File: src/rtl/vram_arbiter_if.sv
// rtl/vram_arbiter_if.sv - CPU, fetch-port, RAM and statistics signals of the VRAM arbiter
interface vram_arbiter_if;
    logic [16:0] cpu_addr;
    logic [7:0]  cpu_wrdata;
    logic        cpu_strobe;
    logic        cpu_write;
    logic [7:0]  cpu_rddata;

    logic        f0_req,     f1_req,     f2_req;
    logic [14:0] f0_addr,    f1_addr,    f2_addr;
    logic        f0_ack,     f1_ack,     f2_ack;
    logic        f0_rdvalid, f1_rdvalid, f2_rdvalid;
    logic [31:0] f0_rddata,  f1_rddata,  f2_rddata;

    logic [14:0] ram_addr;
    logic [31:0] ram_wrdata;
    logic [3:0]  ram_wrbytesel;
    logic        ram_write;
    logic [31:0] ram_rddata;

    logic        stat_clear;
    logic [15:0] stat_cpu_cnt;
    logic [15:0] stat_stall_cnt;
    logic [7:0]  stat_max_wait;

    modport slave (
        input  cpu_addr, cpu_wrdata, cpu_strobe, cpu_write,
        input  f0_req, f1_req, f2_req, f0_addr, f1_addr, f2_addr,
        input  ram_rddata, stat_clear,
        output cpu_rddata,
        output f0_ack, f1_ack, f2_ack, f0_rdvalid, f1_rdvalid, f2_rdvalid,
        output f0_rddata, f1_rddata, f2_rddata,
        output ram_addr, ram_wrdata, ram_wrbytesel, ram_write,
        output stat_cpu_cnt, stat_stall_cnt, stat_max_wait
    );

    modport master (
        output cpu_addr, cpu_wrdata, cpu_strobe, cpu_write,
        output f0_req, f1_req, f2_req, f0_addr, f1_addr, f2_addr,
        output ram_rddata, stat_clear,
        input  cpu_rddata,
        input  f0_ack, f1_ack, f2_ack, f0_rdvalid, f1_rdvalid, f2_rdvalid,
        input  f0_rddata, f1_rddata, f2_rddata,
        input  ram_addr, ram_wrdata, ram_wrbytesel, ram_write,
        input  stat_cpu_cnt, stat_stall_cnt, stat_max_wait
    );
endinterface

File: src/rtl/vram_arbiter.sv
// rtl/vram_arbiter.sv - single-port VRAM arbiter: CPU absolute priority, round-robin fetch ports
// Optional statistics counters enabled by defining VRAM_ARB_STATS_EN.
module vram_arbiter (
    input  logic           bm_clk,
    input  logic           bm_reset,
    vram_arbiter_if.slave  bus
);
    logic [2:0]  req;
    logic [2:0]  grant;
    logic        found;
    logic [1:0]  ord [3];
    logic [1:0]  rr_q, rr_d;
    logic [14:0] addr_q, ram_addr_d;
    logic [2:0]  rdvalid_q;
    logic        rd_pend_q;
    logic [1:0]  sel_q;
    logic [7:0]  cap_q, cpu_rddata_d;

    assign req = {bus.f2_req, bus.f1_req, bus.f0_req};

    always_comb begin
        case (rr_q)
            2'd1:    begin ord[0] = 2'd1; ord[1] = 2'd2; ord[2] = 2'd0; end
            2'd2:    begin ord[0] = 2'd2; ord[1] = 2'd0; ord[2] = 2'd1; end
            default: begin ord[0] = 2'd0; ord[1] = 2'd1; ord[2] = 2'd2; end
        endcase
    end

    // The CPU strobe blocks every fetch grant; otherwise first requester from rr wins.
    always_comb begin
        grant = 3'b000;
        rr_d  = rr_q;
        found = 1'b0;
        if (!bus.cpu_strobe) begin
            for (int i = 0; i < 3; i++) begin
                if (!found && req[ord[i]]) begin
                    found          = 1'b1;
                    grant[ord[i]]  = 1'b1;
                    rr_d           = (ord[i] == 2'd2) ? 2'd0 : ord[i] + 2'd1;
                end
            end
        end
    end

    always_comb begin
        ram_addr_d        = addr_q;
        bus.ram_write     = 1'b0;
        bus.ram_wrbytesel = 4'b0000;
        bus.ram_wrdata    = {4{bus.cpu_wrdata}};
        if (bus.cpu_strobe) begin
            ram_addr_d = bus.cpu_addr[16:2];
            if (bus.cpu_write) begin
                bus.ram_write     = 1'b1;
                bus.ram_wrbytesel = 4'b0001 << bus.cpu_addr[1:0];
            end
        end else if (grant[0]) begin
            ram_addr_d = bus.f0_addr;
        end else if (grant[1]) begin
            ram_addr_d = bus.f1_addr;
        end else if (grant[2]) begin
            ram_addr_d = bus.f2_addr;
        end
    end

    assign bus.ram_addr = ram_addr_d;

    // Read byte is muxed straight from RAM on the return cycle and held afterwards.
    assign cpu_rddata_d   = rd_pend_q ? bus.ram_rddata[{sel_q, 3'b000} +: 8] : cap_q;
    assign bus.cpu_rddata = cpu_rddata_d;

    always_ff @(posedge bm_clk) begin
        if (bm_reset) begin
            rr_q      <= 2'd0;
            addr_q    <= 15'd0;
            rdvalid_q <= 3'b000;
            rd_pend_q <= 1'b0;
            sel_q     <= 2'd0;
            cap_q     <= 8'd0;
        end else begin
            rr_q      <= rr_d;
            addr_q    <= ram_addr_d;
            rdvalid_q <= grant;
            rd_pend_q <= bus.cpu_strobe && !bus.cpu_write;
            sel_q     <= bus.cpu_addr[1:0];
            cap_q     <= cpu_rddata_d;
        end
    end

    assign bus.f0_ack     = grant[0];
    assign bus.f1_ack     = grant[1];
    assign bus.f2_ack     = grant[2];
    assign bus.f0_rdvalid = rdvalid_q[0];
    assign bus.f1_rdvalid = rdvalid_q[1];
    assign bus.f2_rdvalid = rdvalid_q[2];
    assign bus.f0_rddata  = bus.ram_rddata;
    assign bus.f1_rddata  = bus.ram_rddata;
    assign bus.f2_rddata  = bus.ram_rddata;

`ifdef VRAM_ARB_STATS_EN
    logic [15:0] cpu_cnt_q, stall_cnt_q;
    logic [7:0]  max_wait_q, max_wait_d;
    logic [7:0]  wait_q [3];
    logic [7:0]  wait_d [3];

    // Per-port run length of unacknowledged request cycles, saturating at 255.
    always_comb begin
        max_wait_d = max_wait_q;
        for (int i = 0; i < 3; i++) begin
            if (req[i] && !grant[i]) begin
                wait_d[i] = (wait_q[i] == 8'hFF) ? 8'hFF : wait_q[i] + 8'd1;
            end else begin
                wait_d[i] = 8'd0;
            end
            if (wait_d[i] > max_wait_d) begin
                max_wait_d = wait_d[i];
            end
        end
    end

    always_ff @(posedge bm_clk) begin
        if (bm_reset || bus.stat_clear) begin
            cpu_cnt_q   <= 16'd0;
            stall_cnt_q <= 16'd0;
            max_wait_q  <= 8'd0;
            for (int i = 0; i < 3; i++) begin
                wait_q[i] <= 8'd0;
            end
        end else begin
            if (bus.cpu_strobe && cpu_cnt_q != 16'hFFFF) begin
                cpu_cnt_q <= cpu_cnt_q + 16'd1;
            end
            if ((|req) && !(|grant) && stall_cnt_q != 16'hFFFF) begin
                stall_cnt_q <= stall_cnt_q + 16'd1;
            end
            max_wait_q <= max_wait_d;
            for (int i = 0; i < 3; i++) begin
                wait_q[i] <= wait_d[i];
            end
        end
    end

    assign bus.stat_cpu_cnt   = cpu_cnt_q;
    assign bus.stat_stall_cnt = stall_cnt_q;
    assign bus.stat_max_wait  = max_wait_q;
`else
    logic unused_stat_clear;
    assign unused_stat_clear  = bus.stat_clear;
    assign bus.stat_cpu_cnt   = 16'd0;
    assign bus.stat_stall_cnt = 16'd0;
    assign bus.stat_max_wait  = 8'd0;
`endif
endmodule

File: src/flat_wrapper.sv
// flat-port wrapper written by rule: the top's interface ports become plain ports
module vram_arbiter_flat 
  (bm_clk, bm_reset, bus_cpu_addr, bus_cpu_wrdata, bus_cpu_strobe, bus_cpu_write, bus_f0_req, bus_f1_req, bus_f2_req, bus_f0_addr, bus_f1_addr, bus_f2_addr, bus_ram_rddata, bus_stat_clear, bus_cpu_rddata, bus_f0_ack, bus_f1_ack, bus_f2_ack, bus_f0_rdvalid, bus_f1_rdvalid, bus_f2_rdvalid, bus_f0_rddata, bus_f1_rddata, bus_f2_rddata, bus_ram_addr, bus_ram_wrdata, bus_ram_wrbytesel, bus_ram_write, bus_stat_cpu_cnt, bus_stat_stall_cnt, bus_stat_max_wait);
  vram_arbiter_if bus_i ();
  input  logic bm_clk;
  input  logic bm_reset;
  input wire logic [$bits(bus_i.cpu_addr)-1:0] bus_cpu_addr;
  input wire logic [$bits(bus_i.cpu_wrdata)-1:0] bus_cpu_wrdata;
  input wire logic [$bits(bus_i.cpu_strobe)-1:0] bus_cpu_strobe;
  input wire logic [$bits(bus_i.cpu_write)-1:0] bus_cpu_write;
  input wire logic [$bits(bus_i.f0_req)-1:0] bus_f0_req;
  input wire logic [$bits(bus_i.f1_req)-1:0] bus_f1_req;
  input wire logic [$bits(bus_i.f2_req)-1:0] bus_f2_req;
  input wire logic [$bits(bus_i.f0_addr)-1:0] bus_f0_addr;
  input wire logic [$bits(bus_i.f1_addr)-1:0] bus_f1_addr;
  input wire logic [$bits(bus_i.f2_addr)-1:0] bus_f2_addr;
  input wire logic [$bits(bus_i.ram_rddata)-1:0] bus_ram_rddata;
  input wire logic [$bits(bus_i.stat_clear)-1:0] bus_stat_clear;
  output wire logic [$bits(bus_i.cpu_rddata)-1:0] bus_cpu_rddata;
  output wire logic [$bits(bus_i.f0_ack)-1:0] bus_f0_ack;
  output wire logic [$bits(bus_i.f1_ack)-1:0] bus_f1_ack;
  output wire logic [$bits(bus_i.f2_ack)-1:0] bus_f2_ack;
  output wire logic [$bits(bus_i.f0_rdvalid)-1:0] bus_f0_rdvalid;
  output wire logic [$bits(bus_i.f1_rdvalid)-1:0] bus_f1_rdvalid;
  output wire logic [$bits(bus_i.f2_rdvalid)-1:0] bus_f2_rdvalid;
  output wire logic [$bits(bus_i.f0_rddata)-1:0] bus_f0_rddata;
  output wire logic [$bits(bus_i.f1_rddata)-1:0] bus_f1_rddata;
  output wire logic [$bits(bus_i.f2_rddata)-1:0] bus_f2_rddata;
  output wire logic [$bits(bus_i.ram_addr)-1:0] bus_ram_addr;
  output wire logic [$bits(bus_i.ram_wrdata)-1:0] bus_ram_wrdata;
  output wire logic [$bits(bus_i.ram_wrbytesel)-1:0] bus_ram_wrbytesel;
  output wire logic [$bits(bus_i.ram_write)-1:0] bus_ram_write;
  output wire logic [$bits(bus_i.stat_cpu_cnt)-1:0] bus_stat_cpu_cnt;
  output wire logic [$bits(bus_i.stat_stall_cnt)-1:0] bus_stat_stall_cnt;
  output wire logic [$bits(bus_i.stat_max_wait)-1:0] bus_stat_max_wait;
  assign bus_i.cpu_addr = bus_cpu_addr;
  assign bus_i.cpu_wrdata = bus_cpu_wrdata;
  assign bus_i.cpu_strobe = bus_cpu_strobe;
  assign bus_i.cpu_write = bus_cpu_write;
  assign bus_i.f0_req = bus_f0_req;
  assign bus_i.f1_req = bus_f1_req;
  assign bus_i.f2_req = bus_f2_req;
  assign bus_i.f0_addr = bus_f0_addr;
  assign bus_i.f1_addr = bus_f1_addr;
  assign bus_i.f2_addr = bus_f2_addr;
  assign bus_i.ram_rddata = bus_ram_rddata;
  assign bus_i.stat_clear = bus_stat_clear;
  assign bus_cpu_rddata = bus_i.cpu_rddata;
  assign bus_f0_ack = bus_i.f0_ack;
  assign bus_f1_ack = bus_i.f1_ack;
  assign bus_f2_ack = bus_i.f2_ack;
  assign bus_f0_rdvalid = bus_i.f0_rdvalid;
  assign bus_f1_rdvalid = bus_i.f1_rdvalid;
  assign bus_f2_rdvalid = bus_i.f2_rdvalid;
  assign bus_f0_rddata = bus_i.f0_rddata;
  assign bus_f1_rddata = bus_i.f1_rddata;
  assign bus_f2_rddata = bus_i.f2_rddata;
  assign bus_ram_addr = bus_i.ram_addr;
  assign bus_ram_wrdata = bus_i.ram_wrdata;
  assign bus_ram_wrbytesel = bus_i.ram_wrbytesel;
  assign bus_ram_write = bus_i.ram_write;
  assign bus_stat_cpu_cnt = bus_i.stat_cpu_cnt;
  assign bus_stat_stall_cnt = bus_i.stat_stall_cnt;
  assign bus_stat_max_wait = bus_i.stat_max_wait;
  vram_arbiter u_core (.bm_clk(bm_clk), .bm_reset(bm_reset), .bus(bus_i));
endmodule
File: config.mk
export PLATFORM = ihp-sg13g2
export DESIGN_NAME = vram_arbiter_flat
export DESIGN_NICKNAME = d
export VERILOG_FILES = /design/src/rtl/vram_arbiter_if.sv /design/src/rtl/vram_arbiter.sv /design/src/flat_wrapper.sv
export SDC_FILE = /design/constraint.sdc
export NUM_CORES = 1
export LEC_CHECK = 0
export BUFFER_PORTS_ARGS = -buffer_cell sg13g2_buf_4
export CAP_MARGIN = 10
export CORE_ASPECT_RATIO = 0.8
export CORE_MARGIN = 25
export CORE_UTILIZATION = 43
export DETAILED_ROUTE_END_ITERATION = 7
export PLACE_DENSITY = 0.84
export SYNTH_ARGS = -nofsm -noshare
export SYNTH_HDL_FRONTEND = slang
export SYNTH_SLANG_ARGS = --single-unit
File: constraint.sdc
create_clock -name bm_clk -period 1.3 [get_ports bm_clk]
set_input_delay 0.26 -clock bm_clk [delete_from_list [all_inputs] [get_ports bm_clk]]
set_output_delay 0.26 -clock bm_clk [all_outputs]
set_load 0.1 [all_outputs]
File: ihp-sg13g2_excerpts/config.mk
# Excerpt of ihp-sg13g2/config.mk
# A value set with ?= is a default, which the design's own settings replace.
export DONT_USE_CELLS += \
sg13g2_lgcp_1 \
sg13g2_sighold \
sg13g2_slgcp_1 \
sg13g2_dfrbp_2
export CORE_MARGIN ?= 17.5
export PLACE_DENSITY ?= 0.65
export MIN_ROUTING_LAYER    ?= Metal2
export MAX_ROUTING_LAYER    ?= Metal5
File: ihp-sg13g2_excerpts/tech.lef
# Excerpt of ihp-sg13g2/lef/sg13g2_tech.lef
LAYER Metal2
  TYPE ROUTING ;
  DIRECTION VERTICAL ;
  PITCH 0.48 ;
  WIDTH 0.20 ;
END Metal2
LAYER Metal3
  TYPE ROUTING ;
  DIRECTION HORIZONTAL ;
  PITCH 0.42 ;
  WIDTH 0.20 ;
END Metal3
LAYER Metal4
  TYPE ROUTING ;
  DIRECTION VERTICAL ;
  PITCH 0.48 ;
  WIDTH 0.20 ;
END Metal4
LAYER Metal5
  TYPE ROUTING ;
  DIRECTION HORIZONTAL ;
  PITCH 0.42 ;
  WIDTH 0.20 ;
END Metal5
# Excerpt of ihp-sg13g2/lef/sg13g2_stdcell.lef
SITE CoreSite
  CLASS CORE ;
  SIZE 0.48 BY 3.78 ;
END CoreSite
File: ihp-sg13g2_excerpts/setRC.tcl
# Excerpt of ihp-sg13g2/setRC.tcl
# Resistance in kohm and capacitance in pF, per um of wire. Final timing uses extracted values instead.
set_layer_rc -layer Metal2 -resistance 2.53519E-03 -capacitance 1.69121E-04
set_layer_rc -layer Metal3 -resistance 1.54329E-03 -capacitance 1.82832E-04
set_layer_rc -layer Metal4 -resistance 6.31424E-04 -capacitance 1.66454E-04
set_layer_rc -layer Metal5 -resistance 6.84051E-04 -capacitance 8.57431E-05
set_wire_rc -signal -resistance 2.07259E-03 -capacitance 1.73072E-04
set_wire_rc -clock -resistance 2.48603E-03 -capacitance 1.44812E-04
File: ihp-sg13g2_excerpts/cells.lib
/* Parts of the Liberty data used for synthesis and timing (excerpt, values as in the source).
   Cells: for some kinds of gate, the type with the most instances after synthesis of the first run.
   It also covers part of the worst setup path after synthesis of the first run. Delay tables are
   given for some arcs of that path, cut to the rows and columns near its slews and loads. Further
   tables are examples, with their first few index points only. Everything else is left out. */
/* ihp-sg13g2/lib/sg13g2_stdcell_typ_1p20V_25C.lib */
library (sg13g2_stdcell_typ_1p20V_25C) {
  delay_model : table_lookup;
  capacitive_load_unit (1,pf);
  leakage_power_unit : "1pW";
  time_unit : "1ns";
  voltage_unit : "1V";
  nom_temperature : 25;
  nom_voltage : 1.2;
  operating_conditions (sg13g2_stdcell_typ_1p20V_25C) {
    process : 1;
    temperature : 25;
    voltage : 1.2;
  }
  power_lut_template (POWER_7x7ds1) {
    variable_1 : input_transition_time;
    variable_2 : total_output_net_capacitance;
  }
  lu_table_template (TIMING_DELAY_7x7ds1) {
    variable_1 : input_net_transition;
    variable_2 : total_output_net_capacitance;
  }
  power_lut_template (passive_POWER_7x1ds1) {
    variable_1 : input_transition_time;
  }
  cell (sg13g2_a21oi_1) {
    area : 9.072;
    cell_leakage_power : 114.477;
    pin (Y) {
      direction : "output";
      function : "!((A1*A2)+B1)";
    }
    pin (A1) {
      direction : "input";
      capacitance : 0.00301392;
      rise_capacitance : 0.00298592;
      fall_capacitance : 0.00304192;
    }
    pin (A2) {
      direction : "input";
      capacitance : 0.00304949;
      rise_capacitance : 0.00309582;
      fall_capacitance : 0.00300316;
    }
    pin (B1) {
      direction : "input";
      capacitance : 0.00287829;
      rise_capacitance : 0.0029488;
      fall_capacitance : 0.00280779;
    }
  }
  cell (sg13g2_buf_1) {
    area : 7.2576;
    cell_leakage_power : 110.317;
    pin (X) {
      direction : "output";
      function : "A";
      timing () {
        related_pin : "A";
        timing_sense : positive_unate;
        timing_type : combinational;
        cell_rise (TIMING_DELAY_7x7ds1) {
          index_1 ("0.0186, 0.0966, 0.174, 0.3294");
          index_2 ("0.0234, 0.039, 0.0648");
          values ( \
            "0.115315, 0.158891, 0.230819", \
            "0.149228, 0.192875, 0.26469", \
            "0.170779, 0.214343, 0.286279", \
            "0.202704, 0.246186, 0.317797" \
          );
        }
      }
      internal_power () {
        related_pin : "A";
        rise_power (POWER_7x7ds1) {
          index_1 ("0.0186, 0.0966, 0.174");
          index_2 ("0.001, 0.0234");
          values ( \
            "0.00571442, 0.00612442", \
            "0.00544305, 0.00577911", \
            "0.00548104, 0.00572757" \
          );
        }
      }
    }
    pin (A) {
      direction : "input";
      capacitance : 0.00226339;
      rise_capacitance : 0.00229273;
      fall_capacitance : 0.00223405;
    }
  }
  cell (sg13g2_dfrbpq_1) {
    area : 48.9888;
    cell_leakage_power : 510.516;
    pin (Q) {
      direction : "output";
      function : "IQ";
    }
    pin (CLK) {
      direction : "input";
      capacitance : 0.00276968;
      rise_capacitance : 0.00296935;
      fall_capacitance : 0.00253673;
      internal_power () {
        rise_power (passive_POWER_7x1ds1) {
          index_1 ("0.0186, 0.0966, 0.174");
          values ( \
            "0.0110468, 0.0106605, 0.0106869" \
          );
        }
      }
    }
    pin (D) {
      direction : "input";
      capacitance : 0.00141962;
      rise_capacitance : 0.00140953;
      fall_capacitance : 0.00142972;
    }
    pin (RESET_B) {
      direction : "input";
      capacitance : 0.00508666;
      rise_capacitance : 0.00509659;
      fall_capacitance : 0.00507838;
    }
    ff (IQ,IQN) {
      clear : "RESET_B'";
      clocked_on : "CLK";
      next_state : "D";
    }
  }
  cell (sg13g2_inv_1) {
    area : 5.4432;
    pin (Y) {
      direction : "output";
      function : "!(A)";
      timing () {
        related_pin : "A";
        timing_sense : negative_unate;
        timing_type : combinational;
        cell_rise (TIMING_DELAY_7x7ds1) {
          index_1 ("0.0186, 0.0966");
          index_2 ("0.039, 0.0648, 0.108");
          values ( \
            "0.128137, 0.199515, 0.318905", \
            "0.172342, 0.243951, 0.363448" \
          );
        }
      }
    }
    pin (A) {
      direction : "input";
      capacitance : 0.00286745;
      rise_capacitance : 0.0029192;
      fall_capacitance : 0.00281571;
    }
  }
  cell (sg13g2_nand2_1) {
    area : 7.2576;
    pin (Y) {
      direction : "output";
      function : "!(A*B)";
      timing () {
        related_pin : "A";
        timing_sense : negative_unate;
        timing_type : combinational;
        cell_fall (TIMING_DELAY_7x7ds1) {
          index_1 ("0.0966, 0.174, 0.3294");
          index_2 ("0.001, 0.0234");
          values ( \
            "0.0529312, 0.165599", \
            "0.0657727, 0.201198", \
            "0.083334, 0.257155" \
          );
        }
      }
      timing () {
        related_pin : "B";
        timing_sense : negative_unate;
        timing_type : combinational;
        cell_fall (TIMING_DELAY_7x7ds1) {
          index_1 ("0.174, 0.3294, 0.6408");
          index_2 ("0.001, 0.0234");
          values ( \
            "0.0739712, 0.196359", \
            "0.0923331, 0.247586", \
            "0.116725, 0.327295" \
          );
        }
      }
    }
    pin (A) {
      direction : "input";
      capacitance : 0.00288593;
      rise_capacitance : 0.00292764;
      fall_capacitance : 0.00284422;
    }
    pin (B) {
      direction : "input";
      capacitance : 0.00297812;
      rise_capacitance : 0.00309603;
      fall_capacitance : 0.0028602;
    }
  }
  cell (sg13g2_nor2_1) {
    area : 7.2576;
    pin (Y) {
      direction : "output";
      function : "!(A+B)";
      timing () {
        related_pin : "B";
        timing_sense : negative_unate;
        timing_type : combinational;
        cell_rise (TIMING_DELAY_7x7ds1) {
          index_1 ("0.0186, 0.0966");
          index_2 ("0.0648, 0.108");
          values ( \
            "0.406183, 0.654438", \
            "0.442158, 0.690831" \
          );
        }
      }
    }
    pin (A) {
      direction : "input";
      capacitance : 0.00304068;
      rise_capacitance : 0.00301218;
      fall_capacitance : 0.00306918;
    }
    pin (B) {
      direction : "input";
      capacitance : 0.00291906;
      rise_capacitance : 0.00299277;
      fall_capacitance : 0.00284534;
    }
  }
  cell (sg13g2_nor2b_1) {
    area : 9.072;
    cell_leakage_power : 130.258;
    pin (Y) {
      direction : "output";
      function : "!(A+!B_N)";
    }
    pin (A) {
      direction : "input";
      capacitance : 0.00292348;
      rise_capacitance : 0.00299738;
      fall_capacitance : 0.00284958;
    }
    pin (B_N) {
      direction : "input";
      capacitance : 0.00226593;
      rise_capacitance : 0.00229613;
      fall_capacitance : 0.00223574;
    }
  }
  cell (sg13g2_o21ai_1) {
    area : 9.072;
    cell_leakage_power : 126.64;
    pin (Y) {
      direction : "output";
      function : "!((A1+A2)*B1)";
    }
    pin (A1) {
      direction : "input";
      capacitance : 0.00337155;
      rise_capacitance : 0.00346418;
      fall_capacitance : 0.00327892;
    }
    pin (A2) {
      direction : "input";
      capacitance : 0.0033406;
      rise_capacitance : 0.00352754;
      fall_capacitance : 0.00315366;
    }
    pin (B1) {
      direction : "input";
      capacitance : 0.00320963;
      rise_capacitance : 0.00329962;
      fall_capacitance : 0.00311964;
    }
  }
}
# Cells and area after synthesis of the first run, for the excerpt's cell types
synth_cell_usage:
  columns: ["lib_cell", "count", "total_area_um2"]
  rows:
  - ["buf_1", 186, 1349.9]
  - ["o21ai_1", 68, 616.9]
  - ["a21oi_1", 42, 381.0]
  - ["dfrbpq_1", 31, 1518.7]
  - ["nor2b_1", 24, 217.7]
  - ["nand2_1", 20, 145.2]
  - ["inv_1", 11, 59.9]
  - ["nor2_1", 8, 58.1]
  - ["types not in the excerpt (21)", 136, 1714.0]
  - ["total", 526, 6061.3]

# Worst setup path after synthesis of the first run, arc by arc
# Ideal clock, no wire load.
synth_path_start:
  kind: "input to output"
  port_arrival_ns: 0.2600
synth_path_arcs:
  columns: ["lib_cell", "arc", "edges", "input_transition_ns", "fanout", "output_load_pF", "arc_delay_ns", "out_arrival_ns"]
  rows:
  - ["buf_1", "A to X", "rise to rise", 0.0000, 10, 0.0304, 0.1267, 0.3867]
  - ["buf_1", "A to X", "rise to rise", 0.1317, 10, 0.0317, 0.1821, 0.5688]
  - ["nand2_1", "A to Y", "rise to fall", 0.1376, 3, 0.0085, 0.1012, 0.6701]
  - ["inv_1", "A to Y", "fall to rise", 0.0790, 2, 0.1031, 0.3398, 1.0099]
  - ["nand2_1", "B to Y", "rise to fall", 0.4209, 2, 0.0057, 0.1354, 1.1453]
  - ["nor2_1", "B to Y", "fall to rise", 0.0931, 1, 0.1000, 0.6431, 1.7884]
synth_capture:
  arrival_ns: 1.7884
  required_ns: 1.0400
  setup_slack_ns: -0.7484

==> results of run 1 <==
-- what timing repair did --
| action | CTS | global route |
|---|---|---|
| endpoints found under the setup margin | 26 | 36 |
| resized for setup | 60 | 33 |
| pin swaps | 34 | 28 |
| setup buffers | 54 | 22 |
| endpoints found under the hold margin | 0 | 0 |
-- sequential cells by signal, indices dropped and copies added (netlist names) --
| register | flops |
|---|---|
| u_core.addr_q | 15 |
| u_core.cap_q | 8 |
| u_core.rd_pend_q | 1 |
| u_core.rdvalid_q | 3 |
| u_core.rr_q | 2 |
| u_core.sel_q | 2 |
-- per-layer routing --
layer   up-vias  GRT usage, %
Metal5        -             0
Metal4        0         0.207
Metal3      184          14.3
Metal2     2061          33.5
Metal1     2130             -
-- power groups by stage --
stage | combinational (mW) | sequential [mW] | clock (mW)
4_1_cts | 2.37 | 1.39 | 0.501
6_report | 2.43 | 1.39 | 0.496
3_5_place_dp | 2.15 | 1.40 | 0
2_1_floorplan | 1.70 | 1.40 | 0
5_1_grt | 2.53 | 1.40 | 0.547
3_3_place_gp | 2.11 | 1.40 | 0
-- stage by stage --
stage	instance area, um2	TNS (ps)
4_1_cts	10800	-6150
3_5_place_dp	9720	-4050
3_3_place_gp	9720	-3470
2_1_floorplan	6810	-2280
5_1_grt	10900	-8850
6_report	10900	-6500
-- synthesized netlist by cell type (all sizes together) --
cell	n
buf	197
o21ai	68
a21oi	42
dfrbpq	31
nor2b	25
nand2	21
nand2b	17
and2	16
a22oi	15
nand3b	15
inv	12
nand3	12
nor2	9
nor3	9
a221oi	8
mux2	8
mux4	8
and3	5
a21o	4
or2	2
tiehi	1
tielo	1
-- area by class of cell --
class	count	area [um2]	share of cell area [%]
repair buffers	389	5400	49.5
multi-input cells	284	3240	29.6
flip-flops and latches	31	1520	14.0
tie cells	71	515	4.72
clock buffers	9	131	1.20
inverters	12	107	0.981
clock inverters	1	5.44	0.0499
-- critical path, cell delays in order (launching register included) --
cell      delay, ps
dfrbpq_2        220
buf_1            80
buf_2            70
nand2b_1         80
and3_2          160
nand2_2          70
buf_4           110
o21ai_1          70
buf_1           130
a21oi_2          80
buf_8           120
-- logic make-up (layout without fill, tap and decap cells) --
logic type | count (synthesis) | in the layout | share of synthesized area [%]
buffers and inverters | 209 | 411 | 25.2
muxes | 16 | 16 | 7.42
other | 2 | 71 | 0.239
AOI/OAI and AO/OA | 137 | 137 | 21.9
DFF | 31 | 31 | 25.1
and+or+nand+nor | 131 | 131 | 20.2
-- path summary, 6_finish.rpt --
check / depth (start not counted) / start / end / slack (ps)
min reg2reg: 4 / u_core.rr_q[0]$_SDFFE_PP0P_ / u_core.rr_q[0]$_SDFFE_PP0P_ / 410
max reg2reg: 16 / u_core.rr_q[0]$_SDFFE_PP0P_ / u_core.addr_q[9]$_SDFF_PP0_ / -340
max: 10 / u_core.rr_q[0]$_SDFFE_PP0P_ / bus_ram_addr[1] / -380
min: 2 / bus_cpu_write / u_core.rd_pend_q$_SDFF_PP0_ / 170
==> flow_summary.ini, run 1 <==
[critical_path]
startpoint_type = register
critPathArrivalTime_ps = 1420
critical_path_peak_fanout = 7
timing.critical_path.required_ps = 1040
timing.setup.critical_path_class = register to output port
endpoint_kind = output port

[outcome]
run_status = finished, violations left
violated_checks = setup timing

[placement]
place_hpwl_um = 20700
dpl.cell_count = 733
place.port_buffers = 230
place_congestion = 0.574
pre_cts_ws_ps = -290

[route]
routed-wl-metal3_um = 8900
drt-total-wl_um = 25400
drt.antenna.violating_nets = 0
routed_length_on_metal2_um = 15300
route.detailed.wl_per_inst_um = 31.8
num_vias = 4375
drtIter0Drc = 312
metal4_wl_um = 1120
routed.top_layer = Metal4
drc_errors = 0
vias_per_cell = 5.49
drt_pre_antenna_iters = 4

[yosys]
synth.avg_cell_area_um2 = 11.5
yosysSeqAreaShare_pct = 25.1
yosysWarnings = 1
netlist-cell-type-count = 29
yosys.area.top_type = dfrbpq_1
synth-seq-cells = 31
synth.top_cells.by_area = dfrbpq_1 25%, buf_1 22%, o21ai_1 10%, a21oi_1 6.3%, mux4_1 5.0%
instance_count_of_the_mapped_netlist = 526
synth_area_um2 = 6060
synth.top_cell.area_share_pct = 25.1

[pwr]
clockPowerShare_pct = 11.5
swShare_pct = 43.0
power_density_nw_per_um2 = 396
combPwrFrac_pct = 56.3
sequentialPowerShare_pct = 32.3
total_switching_power_mw = 1.86
worst_ir_drop_vdd_uv = 8990
design_power_total_mw = 4.32
leakagePower_nw = 291
p_int_mw = 2.46

[clock_network]
clock_tree_from_tritoncts = built
cts-root-buf = buf_4
level_count_of_the_clock_h_tree = 3
cts_hold_repair.buffers = 0
cts.sinks = 31
clock_latency_ps = 230
path_clk_slew_ps = 40
cts.path.max_buffers = 2
tritoncts.num_buffers = 9

[hold_path]
worst_hold_path_type = input pin to register

[finish]
finish.cell_count_without_fillers = 797
utilization_pct = 81.0
syn_to_final_growth_pct = 80.1
leading_cell_type_in_the_layout_fill_and_taps_excluded = buf_4
layout.cells.most_common_list = 216 x buf_4, 103 x buf_1, 68 x o21ai_1, 49 x buf_8, 40 x tielo
num-fill-cells = 539
final_net_count = 908
layout-drive-gt1-share_pct = 44.5
antenna_cells = 0

[timing]
drv_fanout = 0
fin_hold_ws_ps = 169
timing.final.crit_share_pct = 129
clock_skew_ps = 5.78
max_clock_freq_mhz = 594
timing_max_transition_violations_final = 0
report.final.hold_viol_count = 0
unrepaired_setup_endpoints_after_global_routing = yes
finalWorstSetupSlack_ps = -383
period_needed_ps = 1680
maxSlewHeadroom_pct = 89.8
timing.final.setup_violations = 25
worst_pin_slew_ps = 257

[grt]
grt_max_degree = 9
wire_length_of_the_first_global_routing_pass_um = 35000
groute.usage.overall_pct = 11.4
grt_overflow_total = 0
initial_antenna_violation_count = 0
number_of_global_route_vias_before_repair = 4246

[floorplan]
die_h_um = 156
floorplan.initialDensity_pct = 45.0
core_area_um2 = 13500
design.portCount = 312
fp.dieArea_um2 = 28500
tap_cell_instance_count = 0
die_w_um = 183
std_cell_rows = 27

[job]
max-cap-violations = 0
No activity file was read; power rests on OpenSTA's default activity.
==> run 2, diff against run 1 <==
CTS_BUF_LIST = sg13g2_buf_4   (was unset)
clock period = 1.6 ns   (was 1.3 ns; I/O delays follow)
==> run 2 against run 1 <==
The run still ends with setup timing unresolved. Setup slack improved by 280 ps. Combinational power fell by 25%. Clock skew is 1.6 ps lower. Clock power is 21% lower. Cell count shrank 6.0%. Routed wire length down 6.4%. Clock-buffer cell count stayed put. Critical endpoint is now bus_ram_addr[11]. Largest power group unchanged.
==> flow_summary.ini, run 2 (synthesis results as in run 1) <==
[timing]
setup-tns-final_ps = -1320
unrepaired_setup_endpoints_after_global_routing = yes
timing.final.setup_violations = 16
maxSlewHeadroom_pct = 89.8
max_clock_freq_mhz = 587
period_needed_ps = 1700
fin_hold_ws_ps = 234
finalWorstSetupSlack_ps = -102
clock_skew_ps = 4.21
report.final.hold_viol_count = 0
drv_fanout = 0
timing.final.crit_share_pct = 106
worst_pin_slew_ps = 255
timing_max_transition_violations_final = 0

[route]
drtIter0Drc = 348
route.detailed.wl_per_inst_um = 31.7
vias_per_cell = 5.55
drt.antenna.violating_nets = 0
drt-total-wl_um = 23700
drt_pre_antenna_iters = 4
num_vias = 4158
drc_errors = 0

[hold_path]
worst_hold_path_type = input pin to register

[clock_network]
level_count_of_the_clock_h_tree = 3
clock_tree_from_tritoncts = built
cts-root-buf = buf_4
path_clk_slew_ps = 40
tritoncts.num_buffers = 9
cts.path.max_buffers = 2
cts_hold_repair.buffers = 0
cts.sinks = 31
clock_latency_ps = 220

[floorplan]
std_cell_rows = 27
fp.dieArea_um2 = 28500
design.portCount = 312
die_w_um = 183
core_area_um2 = 13500
tap_cell_instance_count = 0
floorplan.initialDensity_pct = 45.0
die_h_um = 156

[finish]
layout.cell_area.non_filler_um2 = 10000
leading_cell_type_in_the_layout_fill_and_taps_excluded = buf_4
area.sequential_um2 = 1520
num-fill-cells = 599
finish.cell_count_without_fillers = 749
utilization_pct = 74.5
layout-drive-gt1-share_pct = 42.7
layout.cells.most_common_list = 233 x buf_4, 74 x buf_1, 68 x o21ai_1, 40 x tielo, 31 x tiehi
final_net_count = 860
syn_to_final_growth_pct = 65.5
antenna_cells = 0
largest_reg_flops = 15
largest-register = u_core.addr_q
reg_top3 = u_core.addr_q (15), u_core.cap_q (8), u_core.rdvalid_q (3)
multiInputGateArea_um2 = 3170

[outcome]
violated_checks = setup timing
run_status = finished, violations left

[placement]
placed_cell_area_um2 = 9250
dpl.cell_count = 707
place_hpwl_um = 20200
place.port_buffers = 230
pre_cts_ws_ps = -180
place_congestion = 0.597

[grt]
globalRoute.busiestLayer = Metal2
grt_overflow_total = 0
initial_antenna_violation_count = 0
number_of_global_route_vias_before_repair = 4133
grt_use_metal3_pct = 14.0
wire_length_of_the_first_global_routing_pass_um = 33500
grt_max_degree = 9
use_metal4_pct = 0.766
global_route.usage.metal2_pct = 30.8
groute.usage.overall_pct = 10.8

[critical_path]
critPathArrivalTime_ps = 1380
startpoint_type = register
timing.critical_path.required_ps = 1280
critical_path_peak_fanout = 7
timing.setup.critical_path_class = register to output port
endpoint_kind = output port

[pwr]
power_density_nw_per_um2 = 335
worst_ir_drop_vdd_uv = 4730
leakagePower_nw = 324
design_power_total_mw = 3.36

[job]
max-cap-violations = 0
## run 2: repair_timing
item,in CTS,in global routing
gates cloned,0,0
setup buffers,24,8
pin swaps,14,8
resized for setup,44,13
setup endpoints to repair,18,19
## run 2: worst paths after layout
kind	endpoint	depth (start not counted)	from	slack, ps
worst max register to register	u_core.addr_q[3]$_SDFF_PP0_	17	u_core.rr_q[0]$_SDFFE_PP0P_	-50
worst min-delay path	u_core.rd_pend_q$_SDFF_PP0_	2	bus_cpu_write	230
worst max-delay path	bus_ram_addr[11]	8	u_core.rr_q[0]$_SDFFE_PP0P_	-100
worst min register to register	u_core.rr_q[1]$_SDFFE_PP0P_	2	u_core.rr_q[1]$_SDFFE_PP0P_	370
## run 2: area by class of cell
cell class,count,area share (%)
inverter,12,0.760
clock inverter,1,0.0543
clock buffer,9,1.30
tie,71,5.14
multi-input combinational,284,31.6
timing repair buffer,341,45.9
sequential,31,15.2
## run 2: worst max-delay path, stage by stage (launching register included)
cell and delay [ps]:
dfrbpq_2 230, nor2b_2 150, a221oi_1 140, or2_2 200
buf_8 90, buf_8 70, a21oi_2 80, a21oi_2 80
buf_8 120
## run 2: layer usage
metal	routed length, um	vias up
Metal1	-	2040
Metal5	0	-
Metal2	14000	1912
Metal4	1310	0
Metal3	8430	206
## run 2: where the power goes
part | total (mW) | switching (mW) | internal (mW)
sequential | 1.13 | 0.0264 | 1.11
combinational | 1.83 | 1.24 | 0.593
clock | 0.391 | 0.184 | 0.207
total | 3.36 | 1.45 | 1.91
==> run 3, diff against run 2 <==
CAP_MARGIN = 20   (was 10)
GPL_TIMING_DRIVEN = 0   (was unset)
==> run 3 against run 2 <==
The flow still finishes with violations (setup timing). Core utilization grew 15 points. Die area stayed put. First-iteration DRC count grew 65%. Largest cell class unchanged.
==> flow_summary.ini, run 3 (synthesis results as in run 1) <==
[timing]
drv_fanout = 0
finalWorstSetupSlack_ps = -276
maxSlewHeadroom_pct = 88.9
unrepaired_setup_endpoints_after_global_routing = yes
period_needed_ps = 1880
timing_max_transition_violations_final = 0
clock_skew_ps = 8.42
timing.final.setup_violations = 19
timing.final.crit_share_pct = 117
fin_hold_ws_ps = 233
max_clock_freq_mhz = 533
worst_pin_slew_ps = 278
report.final.hold_viol_count = 0

[finish]
largest-register = u_core.addr_q
finish.cell_count_without_fillers = 951
largest_reg_flops = 15
syn_to_final_growth_pct = 99.9
leading_cell_type_in_the_layout_fill_and_taps_excluded = buf_4
layout-drive-gt1-share_pct = 38.6
reg_top3 = u_core.addr_q (15), u_core.cap_q (8), u_core.rdvalid_q (3)
num-fill-cells = 403
layout.cells.most_common_list = 261 x buf_4, 231 x buf_1, 68 x o21ai_1, 41 x buf_8, 40 x tielo
antenna_cells = 0
final_net_count = 1062
layout.cell_area.non_filler_um2 = 12100

[grt]
number_of_global_route_vias_before_repair = 4969
grt_overflow_total = 0
initial_antenna_violation_count = 0
groute.usage.overall_pct = 13.9
grt_max_degree = 9
wire_length_of_the_first_global_routing_pass_um = 42400

[route]
route.detailed.wl_per_inst_um = 33.3
routed_length_on_metal2_um = 17700
vias_per_cell = 5.63
metal4_wl_um = 2650
drtIter0Drc = 574
drt_pre_antenna_iters = 5
drt.antenna.violating_nets = 0
drt-total-wl_um = 31700
drc_errors = 0
routed-wl-metal3_um = 11300
num_vias = 5356

[placement]
placed_cell_area_um2 = 10700
pre_cts_ws_ps = -457
place_hpwl_um = 24500
place_congestion = 0.598
place.port_buffers = 262
dpl.cell_count = 881

[hold_path]
min_path_cells = 2
timing.hold.worst.start = bus_cpu_write
hold-path-endpoint = u_core.rd_pend_q$_SDFF_PP0_
worst_hold_path_type = input pin to register

[floorplan]
die_w_um = 183
fp.dieArea_um2 = 28500
tap_cell_instance_count = 0
std_cell_rows = 27
floorplan.initialDensity_pct = 45.0
design.portCount = 312
die_h_um = 156
core_area_um2 = 13500

[critical_path]
critical_path_peak_fanout = 7
timing.setup.critical_path_class = input pin to output port
crit-reg2reg-launch = u_core.rr_q[1]$_SDFFE_PP0P_
startpoint_type = input pin
critical_path.reg2reg.endpoint = u_core.addr_q[10]$_SDFF_PP0_
critical-path-top-cell-by-count = buf_8
cp_slowest_stage_delay_ps = 240
crit_path_cell_trace = buf_4 > or2_1 > a221oi_1 > nand2_2 > buf_8 > buf_1 > buf_8 > inv_4 > a22oi_1 > nand2_2 > buf_8
worst-r2r-setup-slack_ps = -220
endpoint_kind = output port
rr_worst_depth = 17
cp_max_delay_cell = a221oi_1
timing.critical_path.required_ps = 1280
critPathArrivalTime_ps = 1560

[clock_network]
cts.path.max_buffers = 2
clock_latency_ps = 240
cts-root-buf = buf_4
tritoncts.num_buffers = 9
cts_hold_repair.buffers = 0
level_count_of_the_clock_h_tree = 3
cts.sinks = 31
clock_tree_from_tritoncts = built
path_clk_slew_ps = 40

[pwr]
leakagePower_nw = 240
combPwrFrac_pct = 59.0
design_power_total_mw = 3.76
clockPowerShare_pct = 11.0
power_density_nw_per_um2 = 311
swShare_pct = 45.5
total_switching_power_mw = 1.71
sequentialPowerShare_pct = 30.0
p_int_mw = 2.05
worst_ir_drop_vdd_uv = 3830

[job]
max-cap-violations = 0

[outcome]
run_status = finished, violations left
violated_checks = setup timing
[run 3: cell count changes in the layout (fill, tap and decap cells not counted), moves of 3 or more]
cell	previous run	this run
nand2b_1	13	16
buf_1	74	231
buf_8	27	41
nand2_1	16	13
nand2_2	5	8
buf_4	233	261
buf_16	1	6
nand2b_2	4	1
[run 3: worst max-delay path by stage]
stage / start / end / slack, ps / cells past startpoint
4_1_cts: u_core.rr_q[0]$_SDFFE_PP0P_ / bus_ram_addr[0] / -140 / 9
3_5_place_dp: bus_f1_req / bus_ram_addr[5] / -460 / 10
2_1_floorplan: bus_cpu_strobe / bus_ram_wrbytesel[0] / -300 / 4
3_3_place_gp: bus_f2_req / bus_ram_addr[5] / -180 / 8
6_report: bus_f2_req / bus_ram_addr[14] / -280 / 11
5_1_grt: u_core.rr_q[1]$_SDFFE_PP0P_ / bus_ram_addr[14] / -330 / 10
[run 3: final cells by class]
type / instances / area (um2) / area share (%)
Clock inverter: 1 / 5.44 / 0.0449
Multi-Input combinational cell: 284 / 3170 / 26.2
Buffer: 197 / 1690 / 13.9
Inverter: 12 / 78.0 / 0.644
Sequential cell: 31 / 1520 / 12.6
Timing Repair Buffer: 346 / 5000 / 41.3
Tie cell: 71 / 515 / 4.25
Clock buffer: 9 / 131 / 1.08
[run 3: power groups by stage]
stage,sequential [mW],clock (mW),combinational [mW]
after floorplan,1.14,0,1.36
after global placement,1.13,0,1.90
after detailed placement,1.14,0,1.95
after CTS,1.13,0.408,2.15
after global routing,1.13,0.446,2.30
final,1.13,0.414,2.22
[run 3: critical path: cells and delay by family]
family,cells,cell delay (ps)
simple gates,3,340
compound gates,2,340
buf+inv,6,530
[run 3: layer usage]
metal   global-route usage, %  up-vias  share of wire (%)
Metal1                      -     2451                  -
Metal2                   39.6     2483                 56
Metal3                   18.1      403                 36
Metal4                  0.622       19                8.4
Metal5                      0        -               0.21
[run 3: stage by stage]
stage	utilization [%]	TNS, ps
after floorplan	-	-608
after global placement	77.8	-2220
after detailed placement	79.1	-8060
after CTS	88.6	-1660
after global routing	89.9	-4870
final	89.9	-3610
[run 3: repair_timing]
item / 4_1_cts / 5_1_grt
gates resized for setup: 113 / 20
setup buffers: 57 / 16
hold endpoints to repair: 0 / 0
pin swaps: 28 / 16
endpoints found under the setup margin: 23 / 29
